The PDK used here is ASAP7 with modified .lib files: the timing, capacitance and power values were changed, while the .lef, .gds and wire RC files are unchanged. All results below are for the modified .lib, and differ from what the original PDK gives.

File: src/rtl/mini_i_fetch.sv
// Instruction fetch stage: PC, credit-limited fetch requests, epoch-tagged responses, decode FIFO.
// Optional define MINI_I_FETCH_STATS_EN adds the stat_dropped counter port.
module mini_i_fetch #(
    parameter int data_width      = 32,
    parameter int addr_width      = 32,
    parameter logic [addr_width-1:0] RESET_PC = '0,
    parameter int FIFO_DEPTH      = 4,
    parameter int MAX_OUTSTANDING = 2
) (
    input  logic                  clk,
    input  logic                  rst,
    input  logic                  redirect_valid,
    input  logic [addr_width-1:0] redirect_pc,
    output logic                  ir_addr_valid,
    input  logic                  ir_addr_ready,
    output logic [addr_width-1:0] ir_addr,
    input  logic                  ir_data_valid,
    output logic                  ir_data_ready,
    input  logic [data_width-1:0] ir_data,
    output logic                  inst_valid,
    input  logic                  inst_ready,
    output logic [data_width-1:0] inst_data,
    output logic [addr_width-1:0] inst_pc
`ifdef MINI_I_FETCH_STATS_EN
    ,
    output logic [15:0]           stat_dropped
`endif
);

    localparam int BYTES = data_width / 8;
    localparam logic [addr_width-1:0] PC_INC     = addr_width'(BYTES);
    localparam logic [addr_width-1:0] ALIGN_MASK = addr_width'(BYTES - 1);
    localparam int FW = $clog2(FIFO_DEPTH);
    localparam int TW = (MAX_OUTSTANDING > 1) ? $clog2(MAX_OUTSTANDING) : 1;
    localparam int OW = $clog2(MAX_OUTSTANDING + 1);
    localparam logic [TW-1:0] TLAST = TW'(MAX_OUTSTANDING - 1);

    logic [addr_width-1:0] pc;
    logic                  epoch;
    logic [OW-1:0]         outstanding;
    logic                  stale_inflight;
    logic                  hold;

    logic [addr_width-1:0] tag_pc [MAX_OUTSTANDING];
    logic                  tag_ep [MAX_OUTSTANDING];
    logic [TW-1:0]         tag_wr, tag_rd;

    logic [data_width-1:0] fifo_data [FIFO_DEPTH];
    logic [addr_width-1:0] fifo_pc   [FIFO_DEPTH];
    logic [FW-1:0]         fifo_wr, fifo_rd;
    logic [FW:0]           fifo_count;

    logic    resp, keep, pop, issue;
    int      out_after, fifo_after;
    logic [OW-1:0] out_next;

    function automatic logic [TW-1:0] tag_inc(input logic [TW-1:0] p);
        return (p == TLAST) ? '0 : p + 1'b1;
    endfunction

    assign inst_valid = (fifo_count != '0);
    assign inst_data  = fifo_data[fifo_rd];
    assign inst_pc    = fifo_pc[fifo_rd];

    // While hold is set every in-flight word is stale, even if its 1-bit epoch aliases the current one.
    always_comb begin
        resp       = ir_data_valid && ir_data_ready;
        keep       = resp && !redirect_valid && !hold && (tag_ep[tag_rd] == epoch);
        pop        = inst_valid && inst_ready;
        out_after  = int'(outstanding) - (resp ? 1 : 0);
        fifo_after = redirect_valid ? 0 : int'(fifo_count) + (keep ? 1 : 0) - (pop ? 1 : 0);
        issue      = !redirect_valid && !hold && (!ir_addr_valid || ir_addr_ready)
                     && (out_after < MAX_OUTSTANDING)
                     && (out_after + fifo_after < FIFO_DEPTH);
        out_next   = OW'(out_after + (issue ? 1 : 0));
    end

    always_ff @(posedge clk) begin
        if (rst) begin
            pc             <= RESET_PC;
            epoch          <= 1'b0;
            outstanding    <= '0;
            stale_inflight <= 1'b0;
            hold           <= 1'b0;
            ir_addr_valid  <= 1'b0;
            ir_addr        <= RESET_PC;
            ir_data_ready  <= 1'b0;
            tag_wr         <= '0;
            tag_rd         <= '0;
            fifo_wr        <= '0;
            fifo_rd        <= '0;
            fifo_count     <= '0;
        end else begin
            ir_data_ready <= 1'b1;
            outstanding   <= out_next;

            if (redirect_valid) begin
                epoch <= ~epoch;
                pc    <= redirect_pc & ~ALIGN_MASK;
            end else if (issue) begin
                pc <= pc + PC_INC;
            end

            if (issue) begin
                ir_addr_valid <= 1'b1;
                ir_addr       <= pc;
                tag_wr        <= tag_inc(tag_wr);
            end else if (ir_addr_valid && ir_addr_ready) begin
                ir_addr_valid <= 1'b0;
            end

            if (resp)
                tag_rd <= tag_inc(tag_rd);

            // A second redirect with old-epoch words still in flight would alias; drain them first.
            if (out_next == '0) begin
                stale_inflight <= 1'b0;
                hold           <= 1'b0;
            end else if (redirect_valid) begin
                stale_inflight <= 1'b1;
                hold           <= stale_inflight || hold;
            end

            if (redirect_valid) begin
                fifo_wr <= '0;
                fifo_rd <= '0;
            end else begin
                if (keep) fifo_wr <= fifo_wr + 1'b1;
                if (pop)  fifo_rd <= fifo_rd + 1'b1;
            end
            fifo_count <= (FW+1)'(fifo_after);
        end
    end

    always_ff @(posedge clk) begin
        if (issue) begin
            tag_pc[tag_wr] <= pc;
            tag_ep[tag_wr] <= epoch;
        end
        if (keep) begin
            fifo_data[fifo_wr] <= ir_data;
            fifo_pc[fifo_wr]   <= tag_pc[tag_rd];
        end
    end

`ifdef MINI_I_FETCH_STATS_EN
    always_ff @(posedge clk) begin
        if (rst)
            stat_dropped <= '0;
        else if (resp && !keep && stat_dropped != 16'hFFFF)
            stat_dropped <= stat_dropped + 16'd1;
    end
`endif

    a_resp_without_tag: assert property (@(posedge clk) disable iff (rst)
        ir_data_valid |-> (outstanding != '0));

endmodule
File: config.mk
export PLATFORM = asap7
export DESIGN_NAME = mini_i_fetch
export DESIGN_NICKNAME = d
export VERILOG_FILES = /design/src/rtl/mini_i_fetch.sv
export SDC_FILE = /design/constraint.sdc
export NUM_CORES = 1
export LEC_CHECK = 0
export ABC_AREA = 1
export BC_NLDM_LIB_FILES = /design/modified/asap7sc7p5t_AO_RVT_FF_nldm_211120.lib /design/modified/asap7sc7p5t_INVBUF_RVT_FF_nldm_220122.lib /design/modified/asap7sc7p5t_OA_RVT_FF_nldm_211120.lib /design/modified/asap7sc7p5t_SIMPLE_RVT_FF_nldm_211120.lib /design/modified/asap7sc7p5t_SEQ_RVT_FF_nldm_220123.lib
export BUFFER_PORTS_ARGS = -buffer_cell BUFx2_ASAP7_75t_R
export CAP_MARGIN = 20
export CELL_PAD_IN_SITES_DETAIL_PLACEMENT = 1
export CELL_PAD_IN_SITES_GLOBAL_PLACEMENT = 1
export CORE_MARGIN = 1
export CORE_UTILIZATION = 43
export CORNER = BC
export DETAILED_ROUTE_END_ITERATION = 16
export PLACE_DENSITY_LB_ADDON = 0.08
export SKIP_CTS_REPAIR_TIMING = 1
export SYNTH_ARGS = -nofsm -noshare
export SYNTH_HDL_FRONTEND = slang
export SYNTH_SLANG_ARGS = --single-unit
File: constraint.sdc
# times in ps, capacitances in fF
create_clock -name clk -period 380 [get_ports clk]
set_clock_uncertainty 5 [all_clocks]
set_input_delay 19 -clock clk [delete_from_list [all_inputs] [get_ports clk]]
set_output_delay 19 -clock clk [all_outputs]
set_load 1 [all_outputs]
File: asap7_excerpts/config.mk
# Excerpt of asap7/config.mk
# A value set with ?= is a default, which the design's own settings replace.
export DONT_USE_CELLS          = *x1p*_ASAP7* *xp*_ASAP7*
export DONT_USE_CELLS          += SDF* ICG*
export MIN_ROUTING_LAYER       ?= M2
export MIN_CLK_ROUTING_LAYER   ?= M4
export MAX_ROUTING_LAYER       ?= M7
File: asap7_excerpts/tech.lef
# Excerpt of asap7/lef/asap7_tech_1x_201209.lef
LAYER M1
  TYPE ROUTING ;
  DIRECTION VERTICAL ;
  PITCH 0.036 ;
  WIDTH 0.018 ;
END M1
LAYER M2
  TYPE ROUTING ;
  DIRECTION HORIZONTAL ;
  WIDTH 0.018 ;
  PITCH 0.045 0.036 ;
END M2
LAYER M3
  TYPE ROUTING ;
  DIRECTION VERTICAL ;
  PITCH 0.036 ;
  WIDTH 0.018 ;
END M3
LAYER M4
  TYPE ROUTING ;
  DIRECTION HORIZONTAL ;
  PITCH 0.048 ;
  WIDTH 0.024 ;
END M4
LAYER M5
  TYPE ROUTING ;
  DIRECTION VERTICAL ;
  PITCH 0.048 ;
  WIDTH 0.024 ;
END M5
LAYER M6
  TYPE ROUTING ;
  DIRECTION HORIZONTAL ;
  PITCH 0.064 ;
  WIDTH 0.032 ;
END M6
LAYER M7
  TYPE ROUTING ;
  DIRECTION VERTICAL ;
  PITCH 0.064 ;
  WIDTH 0.032 ;
  TYPE ROUTING ;
  DIRECTION VERTICAL ;
END M7
# Excerpt of asap7/lef/asap7sc7p5t_28_R_1x_220121a.lef
SITE asap7sc7p5t
  CLASS CORE ;
  SIZE 0.054 BY 0.270 ;
END asap7sc7p5t
File: asap7_excerpts/setRC.tcl
# Excerpt of asap7/setRC.tcl
# kohm/um and fF/um, for estimates until the routed wires are extracted.
set_layer_rc -layer M2 -resistance 4.62311E-02 -capacitance 1.84542E-01
set_layer_rc -layer M3 -resistance 3.63251E-02 -capacitance 1.53955E-01
set_layer_rc -layer M4 -resistance 2.03083E-02 -capacitance 1.89434E-01
set_layer_rc -layer M5 -resistance 1.93005E-02 -capacitance 1.71593E-01
set_layer_rc -layer M6 -resistance 1.18619E-02 -capacitance 1.76146E-01
set_layer_rc -layer M7 -resistance 1.25311E-02 -capacitance 1.47030E-01
set_wire_rc -signal -resistance 3.23151E-02 -capacitance 1.73323E-01
set_wire_rc -clock -resistance 5.13971E-02 -capacitance 1.44549E-01
File: asap7_excerpts/modified/cells.lib
/* modified .lib (not the original values) */
/* An excerpt, not the whole library; the values are the modified ones that the flow read. Cells:
   for some kinds of gate, the type with the most total area after synthesis of the first run. Some
   cells of the worst setup path after layout of the first run are included. Some of that path's
   arcs have their delay table, with only the index points near the path's slews and loads. The
   other tables are samples, cut to their first index points. All files have the units and
   conditions of the first. Everything else is left out. */
/* /design/modified/asap7sc7p5t_AO_RVT_FF_nldm_211120.lib (modified) */
library (asap7sc7p5t_AO_RVT_FF_nldm_211120) {
  delay_model : table_lookup;
  capacitive_load_unit (1,ff);
  leakage_power_unit : "1pW";
  time_unit : "1ps";
  voltage_unit : "1V";
  nom_voltage : 0.77;
  lu_table_template (delay_template_7x7_x1) {
    variable_1 : input_net_transition;
    variable_2 : total_output_net_capacitance;
  }
  cell (AOI21x1_ASAP7_75t_R) {
    area : 0.11664;
    leakage_power () {
      value : 100.183;
    }
    pin (Y) {
      direction : output;
      function : "(!A1 * !B) + (!A2 * !B)";
      max_capacitance : 23.04;
      timing () {
        related_pin : "A1";
        timing_sense : negative_unate;
        timing_type : combinational;
        cell_rise (delay_template_7x7_x1) {
          index_1 ("5, 10");
          index_2 ("0.36, 0.72");
          values ( \
            "9.25062, 10.8568", \
            "10.7079, 12.4935" \
          );
        }
      }
    }
    pin (A1) {
      direction : input;
      capacitance : 1.00423;
      rise_capacitance : 0.990857;
      fall_capacitance : 1.00423;
    }
    pin (A2) {
      direction : input;
      capacitance : 0.882714;
      rise_capacitance : 0.88196;
      fall_capacitance : 0.882714;
    }
    pin (B) {
      direction : input;
      capacitance : 1.00571;
      rise_capacitance : 1.00571;
      fall_capacitance : 1.0037;
    }
  }
}
/* /design/modified/asap7sc7p5t_INVBUF_RVT_FF_nldm_220122.lib (modified) */
library (asap7sc7p5t_INVBUF_RVT_FF_nldm_211120) {
  lu_table_template (delay_template_7x7_x1) {
    variable_1 : input_net_transition;
    variable_2 : total_output_net_capacitance;
  }
  cell (BUFx12f_ASAP7_75t_R) {
    area : 0.26244;
    pin (Y) {
      direction : output;
      function : "A";
      max_capacitance : 368.64;
      timing () {
        related_pin : "A";
        timing_sense : positive_unate;
        timing_type : combinational;
        cell_fall (delay_template_7x7_x1) {
          index_1 ("40, 80");
          index_2 ("11.52, 23.04");
          values ( \
            "36.9221, 41.8051", \
            "46.9203, 52.076" \
          );
        }
      }
    }
    pin (A) {
      direction : input;
      capacitance : 2.91396;
      rise_capacitance : 2.91396;
      fall_capacitance : 2.90854;
    }
  }
  cell (BUFx2_ASAP7_75t_R) {
    area : 0.0729;
    leakage_power () {
      value : 88.7182;
    }
    pin (Y) {
      direction : output;
      function : "A";
      max_capacitance : 92.16;
      timing () {
        related_pin : "A";
        timing_sense : positive_unate;
        timing_type : combinational;
        cell_fall (delay_template_7x7_x1) {
          index_1 ("20, 40, 80");
          index_2 ("1.44, 2.88");
          values ( \
            "29.0538, 32.607", \
            "36.661, 40.4213", \
            "47.2546, 51.3086" \
          );
        }
      }
    }
    pin (A) {
      direction : input;
      capacitance : 0.646287;
      rise_capacitance : 0.646287;
      fall_capacitance : 0.645911;
    }
  }
  cell (INVx13_ASAP7_75t_R) {
    area : 0.2187;
    pin (Y) {
      direction : output;
      function : "!A";
      max_capacitance : 737.28;
      timing () {
        related_pin : "A";
        timing_sense : negative_unate;
        timing_type : combinational;
        cell_rise (delay_template_7x7_x1) {
          index_1 ("40, 80");
          index_2 ("11.52, 23.04, 46.08");
          values ( \
            "18.4853, 25.0897, 35.1485", \
            "24.4668, 33.175, 46.2237" \
          );
        }
      }
    }
    pin (A) {
      direction : input;
      capacitance : 6.97281;
      rise_capacitance : 6.97281;
      fall_capacitance : 6.97082;
    }
  }
  cell (INVx1_ASAP7_75t_R) {
    area : 0.04374;
    leakage_power () {
      value : 37.1825;
    }
    pin (Y) {
      direction : output;
      function : "!A";
      max_capacitance : 46.08;
    }
    pin (A) {
      direction : input;
      capacitance : 0.574321;
      rise_capacitance : 0.57429;
      fall_capacitance : 0.574321;
    }
  }
}
/* /design/modified/asap7sc7p5t_OA_RVT_FF_nldm_211120.lib (modified) */
library (asap7sc7p5t_OA_RVT_FF_nldm_211120) {
  lu_table_template (delay_template_7x7_x1) {
    variable_1 : input_net_transition;
    variable_2 : total_output_net_capacitance;
  }
  power_lut_template (power_template_7x7_x1) {
    variable_1 : input_transition_time;
    variable_2 : total_output_net_capacitance;
  }
  cell (OA21x2_ASAP7_75t_R) {
    area : 0.10206;
    leakage_power () {
      value : 168.118;
    }
    pin (Y) {
      direction : output;
      function : "(A1 * B) + (A2 * B)";
      max_capacitance : 92.16;
      timing () {
        related_pin : "A2";
        timing_sense : positive_unate;
        timing_type : combinational;
        cell_rise (delay_template_7x7_x1) {
          index_1 ("10, 20, 40, 80");
          index_2 ("1.44, 2.88");
          values ( \
            "30.5304, 35.2021", \
            "35.5466, 40.2062", \
            "42.4094, 47.1907", \
            "51.4996, 56.3599" \
          );
        }
      }
      internal_power () {
        related_pin : "B";
        when : "(!A1 * A2)";
        rise_power (power_template_7x7_x1) {
          index_1 ("5, 10, 20");
          index_2 ("1.44, 2.88");
          values ( \
            "0.13266, 0.138799", \
            "0.129055, 0.134787", \
            "0.126149, 0.130251" \
          );
        }
      }
    }
    pin (A1) {
      direction : input;
      capacitance : 0.686376;
      rise_capacitance : 0.677233;
      fall_capacitance : 0.686376;
    }
    pin (A2) {
      direction : input;
      capacitance : 0.719824;
      rise_capacitance : 0.719824;
      fall_capacitance : 0.719747;
    }
    pin (B) {
      direction : input;
      capacitance : 0.706316;
      rise_capacitance : 0.706316;
      fall_capacitance : 0.69847;
    }
  }
}
/* /design/modified/asap7sc7p5t_SIMPLE_RVT_FF_nldm_211120.lib (modified) */
library (asap7sc7p5t_SIMPLE_RVT_FF_nldm_250407) {
  lu_table_template (delay_template_7x7) {
    variable_1 : input_net_transition;
    variable_2 : total_output_net_capacitance;
  }
  power_lut_template (power_template_7x7) {
    variable_1 : input_transition_time;
    variable_2 : total_output_net_capacitance;
  }
  cell (AND3x1_ASAP7_75t_R) {
    area : 0.08748;
    cell_leakage_power : 78.6684;
    leakage_power () {
      value : 78.6684;
    }
    pin (Y) {
      direction : output;
      function : "(A * B * C)";
      max_capacitance : 46.08;
      timing () {
        related_pin : "A";
        timing_sense : positive_unate;
        timing_type : combinational;
        cell_rise (delay_template_7x7) {
          index_1 ("5, 10, 20");
          index_2 ("0.72, 1.44, 2.88");
          values ( \
            "19.8827, 23.1141, 28.632", \
            "21.4677, 24.6812, 30.1905", \
            "24.6098, 27.8401, 33.3668" \
          );
        }
      }
    }
    pin (A) {
      direction : input;
      capacitance : 0.503058;
      rise_capacitance : 0.502365;
      fall_capacitance : 0.503058;
    }
    pin (B) {
      direction : input;
      capacitance : 0.471584;
      rise_capacitance : 0.471584;
      fall_capacitance : 0.462983;
    }
    pin (C) {
      direction : input;
      capacitance : 0.496971;
      rise_capacitance : 0.496971;
      fall_capacitance : 0.487778;
    }
  }
  cell (FAx1_ASAP7_75t_R) {
    area : 0.20412;
    cell_leakage_power : 180.333;
    leakage_power () {
      value : 180.333;
    }
    pin (CON) {
      direction : output;
      function : "(!A * !B) + (!A * !CI) + (!B * !CI)";
      max_capacitance : 46.08;
      timing () {
        related_pin : "A";
        timing_sense : negative_unate;
        timing_type : combinational;
        cell_rise (delay_template_7x7) {
          index_1 ("5, 10");
          index_2 ("0.72, 1.44, 2.88");
          values ( \
            "13.9056, 17.6477, 25.0497", \
            "15.2464, 19.0011, 26.425" \
          );
        }
      }
    }
    pin (SN) {
      direction : output;
      function : "(A * B * !CI) + (A * !B * CI) + (!A * B * CI) + (!A * !B * !CI)";
      max_capacitance : 46.08;
    }
    pin (A) {
      direction : input;
      capacitance : 1.98198;
      rise_capacitance : 1.98198;
      fall_capacitance : 1.98016;
    }
    pin (B) {
      direction : input;
      capacitance : 2.17472;
      rise_capacitance : 2.17155;
      fall_capacitance : 2.17472;
    }
    pin (CI) {
      direction : input;
      capacitance : 1.60175;
      rise_capacitance : 1.59957;
      fall_capacitance : 1.60175;
    }
  }
  cell (NAND2x1_ASAP7_75t_R) {
    area : 0.08748;
    cell_leakage_power : 79.5949;
    leakage_power () {
      value : 79.5949;
    }
    pin (Y) {
      direction : output;
      function : "(!A) + (!B)";
      max_capacitance : 46.08;
      timing () {
        related_pin : "A";
        timing_sense : negative_unate;
        timing_type : combinational;
        cell_rise (delay_template_7x7) {
          index_1 ("5, 10, 20");
          index_2 ("0.72, 1.44");
          values ( \
            "11.012, 13.8552", \
            "13.3395, 16.1996", \
            "17.4579, 20.8611" \
          );
        }
      }
    }
    pin (A) {
      direction : input;
      capacitance : 1.08977;
      rise_capacitance : 1.08977;
      fall_capacitance : 1.05576;
    }
    pin (B) {
      direction : input;
      capacitance : 1.09136;
      rise_capacitance : 1.08973;
      fall_capacitance : 1.09136;
    }
  }
  cell (NOR2x1_ASAP7_75t_R) {
    area : 0.08748;
    cell_leakage_power : 70.1855;
    leakage_power () {
      value : 70.1855;
    }
    pin (Y) {
      direction : output;
      function : "(!A * !B)";
      max_capacitance : 46.08;
      timing () {
        related_pin : "A";
        timing_sense : negative_unate;
        timing_type : combinational;
        cell_fall (delay_template_7x7) {
          index_1 ("5, 10, 20, 40");
          index_2 ("1.44, 2.88");
          values ( \
            "13.8264, 19.2672", \
            "16.237, 21.7101", \
            "20.6234, 26.6766", \
            "26.651, 34.5176" \
          );
        }
      }
      internal_power () {
        related_pin : "B";
        rise_power (power_template_7x7) {
          index_1 ("5, 10, 20");
          index_2 ("0.72, 1.44, 2.88");
          values ( \
            "0.3147, 0.321972, 0.327822", \
            "0.306614, 0.312645, 0.320593", \
            "0.305185, 0.308245, 0.313314" \
          );
        }
      }
    }
    pin (A) {
      direction : input;
      capacitance : 0.784397;
      rise_capacitance : 0.75798;
      fall_capacitance : 0.784397;
    }
    pin (B) {
      direction : input;
      capacitance : 0.795017;
      rise_capacitance : 0.795017;
      fall_capacitance : 0.793606;
    }
  }
  cell (OR3x1_ASAP7_75t_R) {
    area : 0.08748;
    cell_leakage_power : 78.6312;
    leakage_power () {
      value : 78.6312;
    }
    pin (Y) {
      direction : output;
      function : "(A) + (B) + (C)";
      max_capacitance : 46.08;
      timing () {
        related_pin : "A";
        timing_sense : positive_unate;
        timing_type : combinational;
        cell_rise (delay_template_7x7) {
          index_1 ("5, 10, 20");
          index_2 ("0.72, 1.44, 2.88");
          values ( \
            "12.2822, 14.8413, 19.6379", \
            "14.0124, 16.5747, 21.3806", \
            "16.3757, 18.975, 23.8466" \
          );
        }
      }
    }
    pin (A) {
      direction : input;
      capacitance : 0.601399;
      rise_capacitance : 0.601399;
      fall_capacitance : 0.60027;
    }
    pin (B) {
      direction : input;
      capacitance : 0.564132;
      rise_capacitance : 0.553343;
      fall_capacitance : 0.564132;
    }
    pin (C) {
      direction : input;
      capacitance : 0.594567;
      rise_capacitance : 0.58251;
      fall_capacitance : 0.594567;
    }
  }
  cell (TIELOx1_ASAP7_75t_R) {
    area : 0.04374;
    cell_leakage_power : 1.17726;
    leakage_power () {
      value : 1.17726;
    }
    pin (L) {
      direction : output;
      function : "0";
    }
  }
  cell (XOR2x2_ASAP7_75t_R) {
    area : 0.16038;
    cell_leakage_power : 127.753;
    leakage_power () {
      value : 127.753;
    }
    pin (Y) {
      direction : output;
      function : "(A * !B) + (!A * B)";
      max_capacitance : 92.16;
      timing () {
        related_pin : "A";
        timing_sense : non_unate;
        timing_type : combinational;
        cell_rise (delay_template_7x7) {
          index_1 ("5, 10, 20");
          index_2 ("1.44, 2.88");
          values ( \
            "38.4923, 42.8002", \
            "40.9374, 45.2522", \
            "45.1897, 49.5082" \
          );
        }
      }
    }
    pin (A) {
      direction : input;
      capacitance : 0.975909;
      rise_capacitance : 0.900345;
      fall_capacitance : 0.975909;
    }
    pin (B) {
      direction : input;
      capacitance : 1.06011;
      rise_capacitance : 1.06011;
      fall_capacitance : 1.0537;
    }
  }
}
/* /design/modified/asap7sc7p5t_SEQ_RVT_FF_nldm_220123.lib (modified) */
library (asap7sc7p5t_SEQ_RVT_FF_nldm_220123) {
  lu_table_template (delay_template_7x7) {
    variable_1 : input_net_transition;
    variable_2 : total_output_net_capacitance;
  }
  power_lut_template (passive_power_template_7x1) {
    variable_1 : input_transition_time;
  }
  cell (DFFHQNx1_ASAP7_75t_R) {
    area : 0.2916;
    leakage_power () {
      value : 126.586;
    }
    pin (QN) {
      direction : output;
      function : "IQN";
      max_capacitance : 46.08;
    }
    pin (CLK) {
      direction : input;
      capacitance : 0.464589;
      rise_capacitance : 0.46053;
      fall_capacitance : 0.464589;
      internal_power () {
        when : "(!D * !QN)";
        fall_power (passive_power_template_7x1) {
          index_1 ("5, 10");
          values ( \
            "0.532855, 0.528554" \
          );
        }
      }
    }
    pin (D) {
      direction : input;
      capacitance : 0.553001;
      rise_capacitance : 0.553001;
      fall_capacitance : 0.551138;
    }
    ff (IQN,IQNN) {
      clocked_on : "CLK";
      next_state : "!D";
    }
  }
  cell (DFFHQNx3_ASAP7_75t_R) {
    area : 0.32076;
    pin (QN) {
      direction : output;
      function : "IQN";
      max_capacitance : 92.16;
      timing () {
        related_pin : "CLK";
        timing_sense : non_unate;
        timing_type : rising_edge;
        cell_fall (delay_template_7x7) {
          index_1 ("20, 40");
          index_2 ("5.76, 11.52, 23.04");
          values ( \
            "105.889, 120.923, 143.573", \
            "112.976, 128.012, 150.682" \
          );
        }
      }
    }
    pin (CLK) {
      direction : input;
      capacitance : 0.464735;
      rise_capacitance : 0.461031;
      fall_capacitance : 0.464735;
    }
    pin (D) {
      direction : input;
      capacitance : 0.55326;
      rise_capacitance : 0.55326;
      fall_capacitance : 0.551369;
    }
    ff (IQN,IQNN) {
      clocked_on : "CLK";
      next_state : "!D";
    }
  }
}
(results with the modified .lib)
Cells and area after synthesis of the first run, for the excerpt's cell types:

Cells by type
* DFFHQNx1: number 389, total area 113.432 sq um
* NOR2x1: number 425, total area 37.179 sq um
* OA21x2: number 265, total area 27.046 sq um
* AOI21x1: number 206, total area 24.028 sq um
* BUFx2: number 116, total area 8.456 sq um
* INVx1: number 130, total area 5.686 sq um
* NAND2x1: number 46, total area 4.024 sq um
* XOR2x2: number 20, total area 3.208 sq um
* AND3x1: number 33, total area 2.887 sq um
* OR3x1: number 7, total area 0.612 sq um
* FAx1: number 1, total area 0.204 sq um
* TIELOx1: number 1, total area 0.044 sq um
* types not in the excerpt (18): number 332, total area 31.755 sq um
* total: number 1971, total area 258.562 sq um

Worst setup path after layout of the first run, arc by arc:

Loads are pin plus wire capacitance. Wire resistance can move a delay away from a plain table lookup.

* path type: register -> output
* clock arrival at the launching flip-flop: 114.1 ps

Arcs
* DFFHQNx3: timing arc CLK to QN, edge in and out rise to fall, input wire delay 0.0 ps, input transition 23.1 ps, output load 7.42 fF, cell delay 110.8 ps
* BUFx12f: timing arc A to Y, edge in and out fall to fall, input wire delay 1.5 ps, input transition 56.8 ps, output load 21.94 fF, cell delay 42.0 ps
* INVx13: timing arc A to Y, edge in and out fall to rise, input wire delay 9.2 ps, input transition 40.5 ps, output load 22.70 fF, cell delay 24.0 ps
* BUFx6f: timing arc A to Y, edge in and out rise to rise, input wire delay 2.7 ps, input transition 33.9 ps, output load 11.49 fF, cell delay 35.1 ps
* OA21x2: timing arc A2 to Y, edge in and out rise to rise, input wire delay 1.7 ps, input transition 26.1 ps, output load 0.84 fF, cell delay 35.7 ps
* NOR2x1: timing arc A to Y, edge in and out rise to fall, input wire delay 0.1 ps, input transition 13.7 ps, output load 2.11 fF, cell delay 20.3 ps
* BUFx2: timing arc A to Y, edge in and out fall to fall, input wire delay 0.6 ps, input transition 25.3 ps, output load 1.24 fF, cell delay 30.5 ps

* data arrival time: 428.3 ps
* required time: 356.0 ps
* slack: -72.3 ps

(results with the modified .lib)
==> flow_metrics.tcl, run 1 <==
set metrics [dict create \
    outcome "finished, violations left" \
    violations "setup timing" \
    h-tree-depth 1 \
    port_buffers 162 \
    io_pins 169 \
    p_leak_nw 240 \
    postLayoutCellArea_sq_um 313 \
    dieHeight_um 26.5 \
    m2_length_um 2430 \
    layout_common_cells "407 x BUFx2, 386 x DFFHQNx1, 375 x NOR2x1" \
    drt_wl_total_um 5780 \
    synth_seq_area_share 0.439 \
    cap_violations 0 \
    viasPerCell 6.91 \
    setup_viol 304 \
    path_cells "BUFx12f, INVx13, BUFx6f, OA21x2, NOR2x1, BUFx2" \
    synth_xor_area_frac 0.0130 \
    m4RoutedLength_um 303 \
    yosys.area_share.simple 0.187 \
    crit_path_max_incr_delay_ps 111 \
    synth_area_leader_cell "DFFHQNx1" \
    final_nets 2496 \
    final_common_cell "BUFx2" \
    dp_slack_ps -40.9 \
    fmax_ghz 2.21 \
    wl_m3_um 2950 \
    ant_nets 0 \
    min_period_ps 452 \
    cp_top_family "buffers and inverters" \
    synth_compound_area_frac 0.295 \
    cp_data_arrival_time_ps 428 \
    diodes 0 \
    fp.dieArea_sq_um 703 \
    wl_per_cell_um 2.21 \
    dr.pass1.iters 4 \
    dr_total_vias 18100 \
    vdd_drop_max_mv 4.25 \
    drt_iter0_markers 203 \
    synthAdderAreaFrac 0.000789 \
    placed_area_sq_um 279 \
    row_count 90 \
    core-area_sq_um 594 \
    initial_core_util 0.435 \
    maxSlewViolCount 0 \
    synth.top_cell.area_share 0.439 \
    async_flop_share 0 \
    critPathRequiredTime_ps 356 \
    final_layout_size_suffix_gt1_frac 0.419 \
    stdcell_count 2616 \
    crit_fanout 10 \
    cts_sinks 389 \
    critPathCaptureType "primary output" \
    max_slew_margin 0.412 \
    hold_class "in -> reg" \
    fin_hold_ws_ps 2.25 \
    ys.warnings.count 1 \
    num-fill-cells 4040 \
    synthCells 1971 \
    grt_overflow 0 \
    final.setup.worst_slack_ps -72.3 \
    grt_max_degree 63 \
    clock_path_buffers 3 \
    cpMaxStageDelayCell "DFFHQNx3" \
    drc 0 \
    synth-main-ff-cell "DFFHQNx1" \
    synth_cell_types 30 \
    synthTopCellsByArea "DFFHQNx1 44%, NOR2x1 14%, OA21x2 10%, AOI21x1 9.3%, AO21x1 7.4%" \
    cp-start-kind "flop" \
    root_buffer "BUFx8" \
    hold_viol 0 \
    rsz0062_at_grt "yes" \
    clkTransAtPathRegs_ps 24 \
    finalSetupTns_ps -9893 \
    cts_buffers 19 \
    place.gp.congestion 0.542 \
    period_share 1.19 \
    area.growth.synth_to_final_pct 21.2 \
    grt_usage 0.0879 \
    dp.cells 2276 \
    ys_seq_elements 389 \
    path_buf_inv 4 \
    synth_comb_area_leader "compound AO/OA/AOI/OAI gates" \
    first_global_vias 16100 \
    worstMarginPinSlew_ps 188 \
    grt_pass1_wl_um 8220 \
    die_w_um 26.5 \
    worstSetupPathType "reg -> out" \
    cts_tree "built" \
    dpl.hpwl_um 3650 \
    synth.avg_cell_area_sq_um 0.131 \
    worstSkewPairLatency_ps 119 \
    syn_area_sq_um 259 \
    powerDensity_mw_per_mm2 12800 \
]
[flip-flops by register name, indices dropped and copies added (netlist names), named ones only]
register / count
outstanding: 2
fifo_rd: 2
tag_ep: 2
ir_addr_valid: 1
fifo_wr: 2
stale_inflight: 1
fifo_pc: 120
tag_wr: 1
ir_addr: 30
fifo_count: 3
hold: 1
tag_rd: 1
tag_pc: 60
epoch: 1
ir_data_ready: 1
pc: 30
fifo_data: 128
[worst reg2reg max path: stages (launching register included)]
cell and delay, ps:
DFFHQNx2 90, AND2x4 29, NOR2x2 13, NOR2x1 17, INVx2 13, AOI21x1 17
OAI21x1 27, AOI21x1 38, AND2x4 36, NOR2x2 32, BUFx6f 44, BUFx3 28
NAND2x2 10, AOI21x1 14
[synthesized netlist by cell type (4+ instances only)]
cell and count:
AND3x1 33, INVx1 130, NOR2x2 4, BUFx3 17, AO21x1 220, NAND2x1 46
BUFx2 116, AOI21x1 206, XOR2x2 20, OR3x1 7, OA21x2 265, OAI21x1 6
AND2x2 18, NOR2x1 425, BUFx6f 7, AOI22x1 13, AO21x2 29, AND4x1 4
DFFHQNx1 389
[routing by layer]
| metal | vias up | track usage | share of wire |
|---|---|---|---|
| M1 | 7361 | - | - |
| M3 | 538 | 0.183 | 0.51 |
| M7 | - | 0 | 0 |
| M6 | 0 | 0 | 0 |
| M4 | 93 | 0.0181 | 0.052 |
| M5 | 0 | 0.0133 | 0.017 |
| M2 | 10100 | 0.211 | 0.42 |
[layout make-up]
cell class                      count  area, sq um  area share
Clock buffer                       24         6.47      0.0207
Sequential cell                   389          113       0.362
Tap cell                          180         5.25      0.0168
Multi-Input combinational cell   1309          133       0.423
Clock inverter                      8        0.729     0.00233
Tie cell                            4        0.175    0.000558
Inverter                          130         5.93      0.0189
Timing Repair Buffer              572         48.7       0.156
[where the power goes]
group	leakage, nW	total (mW)	internal, mW	switching [mW]
clock	6.89	0.989	0.483	0.506
sequential	47.1	1.75	1.53	0.212
combinational	186	1.29	0.680	0.606
total	240	4.02	2.70	1.32
[cell families (layout without fill, tap and decap cells)]
kind of cell | after synthesis | in the layout
buffers and inverters | 272 | 734
AO/OA/AOI/OAI | 741 | 741
adder cells (fa/ha/maj) | 1 | 1
AND/OR/NAND/NOR | 546 | 546
XOR/XNOR | 21 | 21
flip-flops | 389 | 389
other | 1 | 4
[through the flow]
stage                      util  power (mW)
final                     0.527        4.02
after global routing      0.527        4.18
after CTS                 0.481        3.90
after detailed placement  0.469        2.94
after global placement    0.469        2.93
after floorplan               -        2.61
[path summary, 6_finish.rpt]
path / end / cells past startpoint / from / slack [ps]
setup / recovery: inst_pc[20] / 6 / flop / -72
hold / removal: epoch / 5 / redirect_valid / 2
setup reg to reg: pc[17] / 13 / flop / -57
hold reg to reg: fifo_data[3][10] / 1 / fifo_data[3][10] / 59
(Power assumes the default switching activity.)
==> run 2: changes to the inputs <==
--- a/config.mk
+++ b/config.mk
@@ -5,7 +5,6 @@
 export SDC_FILE = /design/constraint.sdc
 export NUM_CORES = 1
 export LEC_CHECK = 0
-export ABC_AREA = 1
 export BC_NLDM_LIB_FILES = /design/modified/asap7sc7p5t_AO_RVT_FF_nldm_211120.lib /design/modified/asap7sc7p5t_INVBUF_RVT_FF_nldm_220122.lib /design/modified/asap7sc7p5t_OA_RVT_FF_nldm_211120.lib /design/modified/asap7sc7p5t_SIMPLE_RVT_FF_nldm_211120.lib /design/modified/asap7sc7p5t_SEQ_RVT_FF_nldm_220123.lib
 export BUFFER_PORTS_ARGS = -buffer_cell BUFx2_ASAP7_75t_R
 export CAP_MARGIN = 20
(results with the modified .lib)
==> flow_metrics.tcl, run 2 <==
set metrics [dict create \
    maxSlewViolCount 0 \
    worst-r2r-cell-count 9 \
    hold_viol 0 \
    dp_slack_ps -98.6 \
    ys_seq_elements 389 \
    fmax_ghz 2.05 \
    fp.dieArea_sq_um 696 \
    core-area_sq_um 592 \
    cts_buffers 19 \
    fin_hold_ws_ps 4.01 \
    critPathRequiredTime_ps 479 \
    synth.top_cell.area_share 0.444 \
    cap_violations 0 \
    worstSetupPathType "reg -> reg" \
    synth_seq_area_share 0.444 \
    largest_register "fifo_data" \
    first_global_vias 16400 \
    clkPwrFrac 0.243 \
    dpl.hpwl_um 3670 \
    worstSkewPairLatency_ps 118 \
    synth_cell_types 35 \
    critPathCaptureType "flop" \
    violations "setup timing" \
    grt_overflow 0 \
    synthTopCellsByArea "DFFHQNx1 44%, AO21x1 13%, NOR2x1 11%, NAND2x1 4.5%, AOI21x1 4.5%" \
    h-tree-depth 1 \
    viasPerCell 7.15 \
    final_common_cell "BUFx2" \
    syn_area_sq_um 256 \
    synthCells 2020 \
    diodes 0 \
    place.gp.congestion 0.537 \
    drc 0 \
    dr.pass1.iters 4 \
    clkTransAtPathRegs_ps 24 \
    area.growth.synth_to_final_pct 28.7 \
    rsz0062_at_grt "yes" \
    cts_sinks 389 \
    outcome "finished, violations left" \
    final_nets 2643 \
    die_w_um 26.4 \
    cp-start-kind "flop" \
    min_to "fifo_rd[0]" \
    p_leak_nw 256 \
    final_layout_size_suffix_gt1_frac 0.397 \
    intPower_mw 2.77 \
    port_buffers 162 \
    ys.warnings.count 1 \
    hold_depth 5 \
    max_slew_margin 0.389 \
    top_regs "fifo_data x128, fifo_pc x120, tag_pc x60" \
    drt_wl_total_um 6930 \
    powerDensity_mw_per_mm2 12600 \
    synth_common_cells "389 x DFFHQNx1, 380 x AO21x1, 328 x NOR2x1" \
    async_flop_share 0 \
    crit_fanout 23 \
    cts_tree "built" \
    cp_data_arrival_time_ps 588 \
    largest_register_ffs 128 \
    grt_pass1_wl_um 8350 \
    worstMarginPinSlew_ps 195 \
    min_period_ps 488 \
    final.setup.worst_slack_ps -108 \
    worst_r2r_endpoint "pc[25]" \
    grt_max_degree 72 \
    layout_common_cells "418 x BUFx2, 387 x DFFHQNx1, 380 x AO21x1" \
    dieHeight_um 26.4 \
    period_share 1.29 \
    p_sw_mw 1.37 \
    min_from "inst_ready" \
    drt_iter0_markers 399 \
    synth.most_common_cell "DFFHQNx1" \
    ant_nets 0 \
    p_comb_frac 0.335 \
    initial_core_util 0.432 \
    setup_viol 441 \
    dr_total_vias 19800 \
    synth-main-ff-cell "DFFHQNx1" \
    seq_power_share 0.423 \
    vdd_drop_max_mv 4.31 \
    wl_per_cell_um 2.51 \
    clock_path_buffers 3 \
    regToRegSetupSlack_ps -108 \
    p_sw_frac 0.330 \
    hold_class "in -> reg" \
    grt_usage 0.0895 \
    synth_area_leader_cell "DFFHQNx1" \
    row_count 90 \
    root_buffer "BUFx8" \
    io_pins 169 \
    synth.avg_cell_area_sq_um 0.127 \
]
## run 2: final cells by class
class,instances,area [sq um]
Clock buffer,25,6.59
Clock inverter,8,0.554
Fill cell,4165,263
Inverter,186,8.16
Multi-Input combinational cell,1298,129
Sequential cell,389,113
Tap cell,180,5.25
Tie cell,4,0.175
Timing Repair Buffer,674,65.7
## run 2: critical path, cell delays in order, from the launching register on
cell and delay [ps]:
DFFHQNx1 88, BUFx3 40, AO211x2 32, OA211x2 51, OR4x1 47, OA21x2 62
BUFx6f 46, NOR2x1 22, AO32x1 37, OA21x2 34
## run 2: kinds of logic after synthesis
kind of cell | after synthesis | synth area share
adders and majority gates | 1 | 0.000798
buffers and inverters | 340 | 0.0783
other | 1 | 0.000171
AOI/OAI and AO/OA | 656 | 0.254
DFF | 389 | 0.444
and+or+nand+nor | 621 | 0.215
xor gates and xnor gates | 12 | 0.00752
## run 2: per-stage QoR
step / TNS [ps] / cells / total power, mW / area [sq um] / utilization
final: -28979 / 2764 / 4.14 / 329 / 0.556
after global routing: -34347 / 2764 / 4.30 / 329 / 0.556
after CTS: -26828 / 2358 / 3.95 / 283 / 0.478
after detailed placement: -21794 / 2325 / 2.98 / 276 / 0.466
after global placement: -19338 / 2325 / 2.96 / 276 / 0.466
after floorplan: -8845 / 2023 / 2.66 / 264 / -
## run 2: worst max-delay path by stage
stage          startpoint          end  slack, ps  cells past startpoint
2_1_floorplan        flop  ir_addr[27]        -68                     10
3_3_place_gp         flop       pc[22]        -92                      9
3_5_place_dp         flop  ir_addr[13]        -99                      8
4_1_cts              flop       pc[20]        -99                      8
5_1_grt              flop       pc[25]       -117                      9
6_report             flop       pc[25]       -108                      9
## run 2: routing by layer
| layer | vias up | global-route usage | wire (um) |
|---|---|---|---|
| M6 | 0 | 0 | 0 |
| M7 | - | 0 | 0 |
| M5 | 0 | 0.0123 | 94 |
| M2 | 11100 | 0.219 | 2780 |
| M3 | 860 | 0.183 | 3590 |
| M1 | 7746 | - | - |
| M4 | 104 | 0.0196 | 467 |
## run 2: power by group through the flow
stage	Sequential, mW	Clock [mW]	Combinational, mW
detailed placement	1.79	0	1.19
floorplan	1.77	0	0.887
CTS	1.74	1.02	1.20
global placement	1.78	0	1.18
global route	1.77	1.06	1.47
finish	1.75	1.00	1.39
==> run 3: changes to the inputs <==
--- a/config.mk
+++ b/config.mk
@@ -10,7 +10,7 @@
 export CAP_MARGIN = 20
 export CELL_PAD_IN_SITES_DETAIL_PLACEMENT = 1
 export CELL_PAD_IN_SITES_GLOBAL_PLACEMENT = 1
-export CORE_MARGIN = 1
+export CORE_MARGIN = 2
 export CORE_UTILIZATION = 43
 export CORNER = BC
 export DETAILED_ROUTE_END_ITERATION = 16
(results with the modified .lib)
==> flow_metrics.tcl, run 3 (same netlist as run 2, synthesis figures left out) <==
set metrics [dict create \
    outcome "finished, violations left" \
    violations "setup timing" \
    max_slew_margin 0.528 \
    grt_usage 0.0795 \
    worstSetupPathType "reg -> reg" \
    viasPerCell 6.91 \
    place.gp.congestion 0.541 \
    fin_util 0.530 \
    drc 0 \
    first_global_vias 16300 \
    clock_path_buffers 3 \
    clkPwrFrac 0.248 \
    dpl.hpwl_um 3880 \
    grt_pass1_wl_um 8560 \
    rsz0062_at_grt "yes" \
    placed_area_sq_um 277 \
    dr_total_vias 18400 \
    critPathRequiredTime_ps 490 \
    final_nets 2549 \
    finalSetupTns_ps -26734 \
    fp.dieArea_sq_um 806 \
    root_buffer "BUFx8" \
    worst_r2r_endpoint "pc[31]" \
    crit_fanout 30 \
    postLayoutCellArea_sq_um 310 \
    cp-start-kind "flop" \
    hold_viol 0 \
    final_layout_size_suffix_gt1_frac 0.355 \
    worst-r2r-cell-count 9 \
    dp.cells 2332 \
    port_buffers 162 \
    powerDensity_mw_per_mm2 13100 \
    seq_power_share 0.429 \
    io_pins 169 \
    core-area_sq_um 584 \
    cp_data_arrival_time_ps 579 \
    critPathCaptureType "flop" \
    hold_class "in -> reg" \
    min_period_ps 469 \
    final_common_cell "BUFx2" \
    ant_nets 0 \
    stdcell_count 2667 \
    worstMarginPinSlew_ps 151 \
    p_sw_mw 1.33 \
    setup_viol 441 \
    die_w_um 28.4 \
    cap_violations 0 \
    clkTransAtPathRegs_ps 24 \
    cts_tree "built" \
    hold_depth 6 \
    period_share 1.23 \
    diodes 0 \
    vdd_drop_max_mv 4.89 \
    dr.pass1.iters 4 \
    layout_common_cells "425 x BUFx2, 387 x DFFHQNx1, 380 x AO21x1" \
    drt_iter0_markers 379 \
    p_leak_nw 224 \
    wl_per_cell_um 2.22 \
    top_regs "fifo_data x128, fifo_pc x120, tag_pc x60" \
    grt_max_degree 63 \
    regToRegSetupSlack_ps -89 \
    h-tree-depth 1 \
    crit_end "pc[31]" \
    p_sw_frac 0.328 \
    initial_core_util 0.438 \
    m2_length_um 2510 \
    m4RoutedLength_um 387 \
    largest_register "fifo_data" \
    worstSkewPairLatency_ps 118 \
    cts_sinks 389 \
    intPower_mw 2.72 \
    dieHeight_um 28.4 \
    area.growth.synth_to_final_pct 21.1 \
    p_comb_frac 0.322 \
    largest_register_ffs 128 \
    fmax_ghz 2.13 \
    drt_wl_total_um 5910 \
    row_count 89 \
    cts_buffers 19 \
    maxSlewViolCount 0 \
    grt_overflow 0 \
    wl_m3_um 2880 \
    final.setup.worst_slack_ps -89.0 \
]
[run 3: cell types whose count changed in the layout (fill, tap and decap cells not counted), moves of 12 or more]
| cell | before | now |
|---|---|---|
| BUFx12f | 44 | 14 |
| BUFx3 | 123 | 102 |
| BUFx4f | 12 | 0 |
| BUFx6f | 71 | 51 |
| NOR2x1 | 278 | 322 |
| NOR2x2 | 52 | 8 |
[run 3: worst min path at each step]
stage	startpoint	to	slack, ps
after floorplan	redirect_pc[21]	pc[21]	16
after global placement	redirect_pc[8]	pc[8]	38
after detailed placement	redirect_pc[9]	pc[9]	38
after CTS	redirect_pc[9]	pc[9]	-95
after global routing	ir_data[6]	fifo_data[2][6]	-0.1
final	ir_data[6]	fifo_data[3][6]	2
[run 3: metrics by stage]
step | worst slack [ps] | total power, mW | hold WS (ps)
2_1_floorplan | -67.5 | 2.66 | 16.4
3_3_place_gp | -87.2 | 2.97 | 37.8
3_5_place_dp | -88.9 | 2.99 | 37.6
4_1_cts | -103 | 3.97 | -94.7
5_1_grt | -96.5 | 4.21 | -0.148
6_report | -89.0 | 4.05 | 2.38
[run 3: layout make-up]
| type | instances | area, sq um |
|---|---|---|
| tap | 178 | 5.19 |
| tie | 4 | 0.175 |
| timing repair buffer | 588 | 50.4 |
| sequential | 389 | 113 |
| clock buffer | 26 | 6.71 |
| inverter | 186 | 8.18 |
| clock inverter | 6 | 0.642 |
| fill | 4071 | 274 |
| multi-input combinational | 1290 | 125 |
[run 3: power by group through the flow]
stage	sequential [mW]	clock, mW	combinational, mW
final	1.74	1.00	1.30
after global routing	1.76	1.06	1.39
after CTS	1.74	1.02	1.20
after detailed placement	1.79	0	1.20
after global placement	1.78	0	1.18
after floorplan	1.77	0	0.887
[run 3: worst max-delay path, stage by stage (launching register included)]
cell	delay, ps
DFFHQNx1	82
BUFx3	38
AO211x2	32
OA211x2	51
OR4x1	42
OA21x2	64
BUFx10	58
NAND2x1	27
AOI21x1	15
OA21x2	43
[run 3: per-layer routing]
metal  GRT usage  part of all wire
M5        0.0103             0.022
M4        0.0239             0.066
M3         0.161              0.49
M7             0                 0
M6             0                 0
M2         0.191              0.43
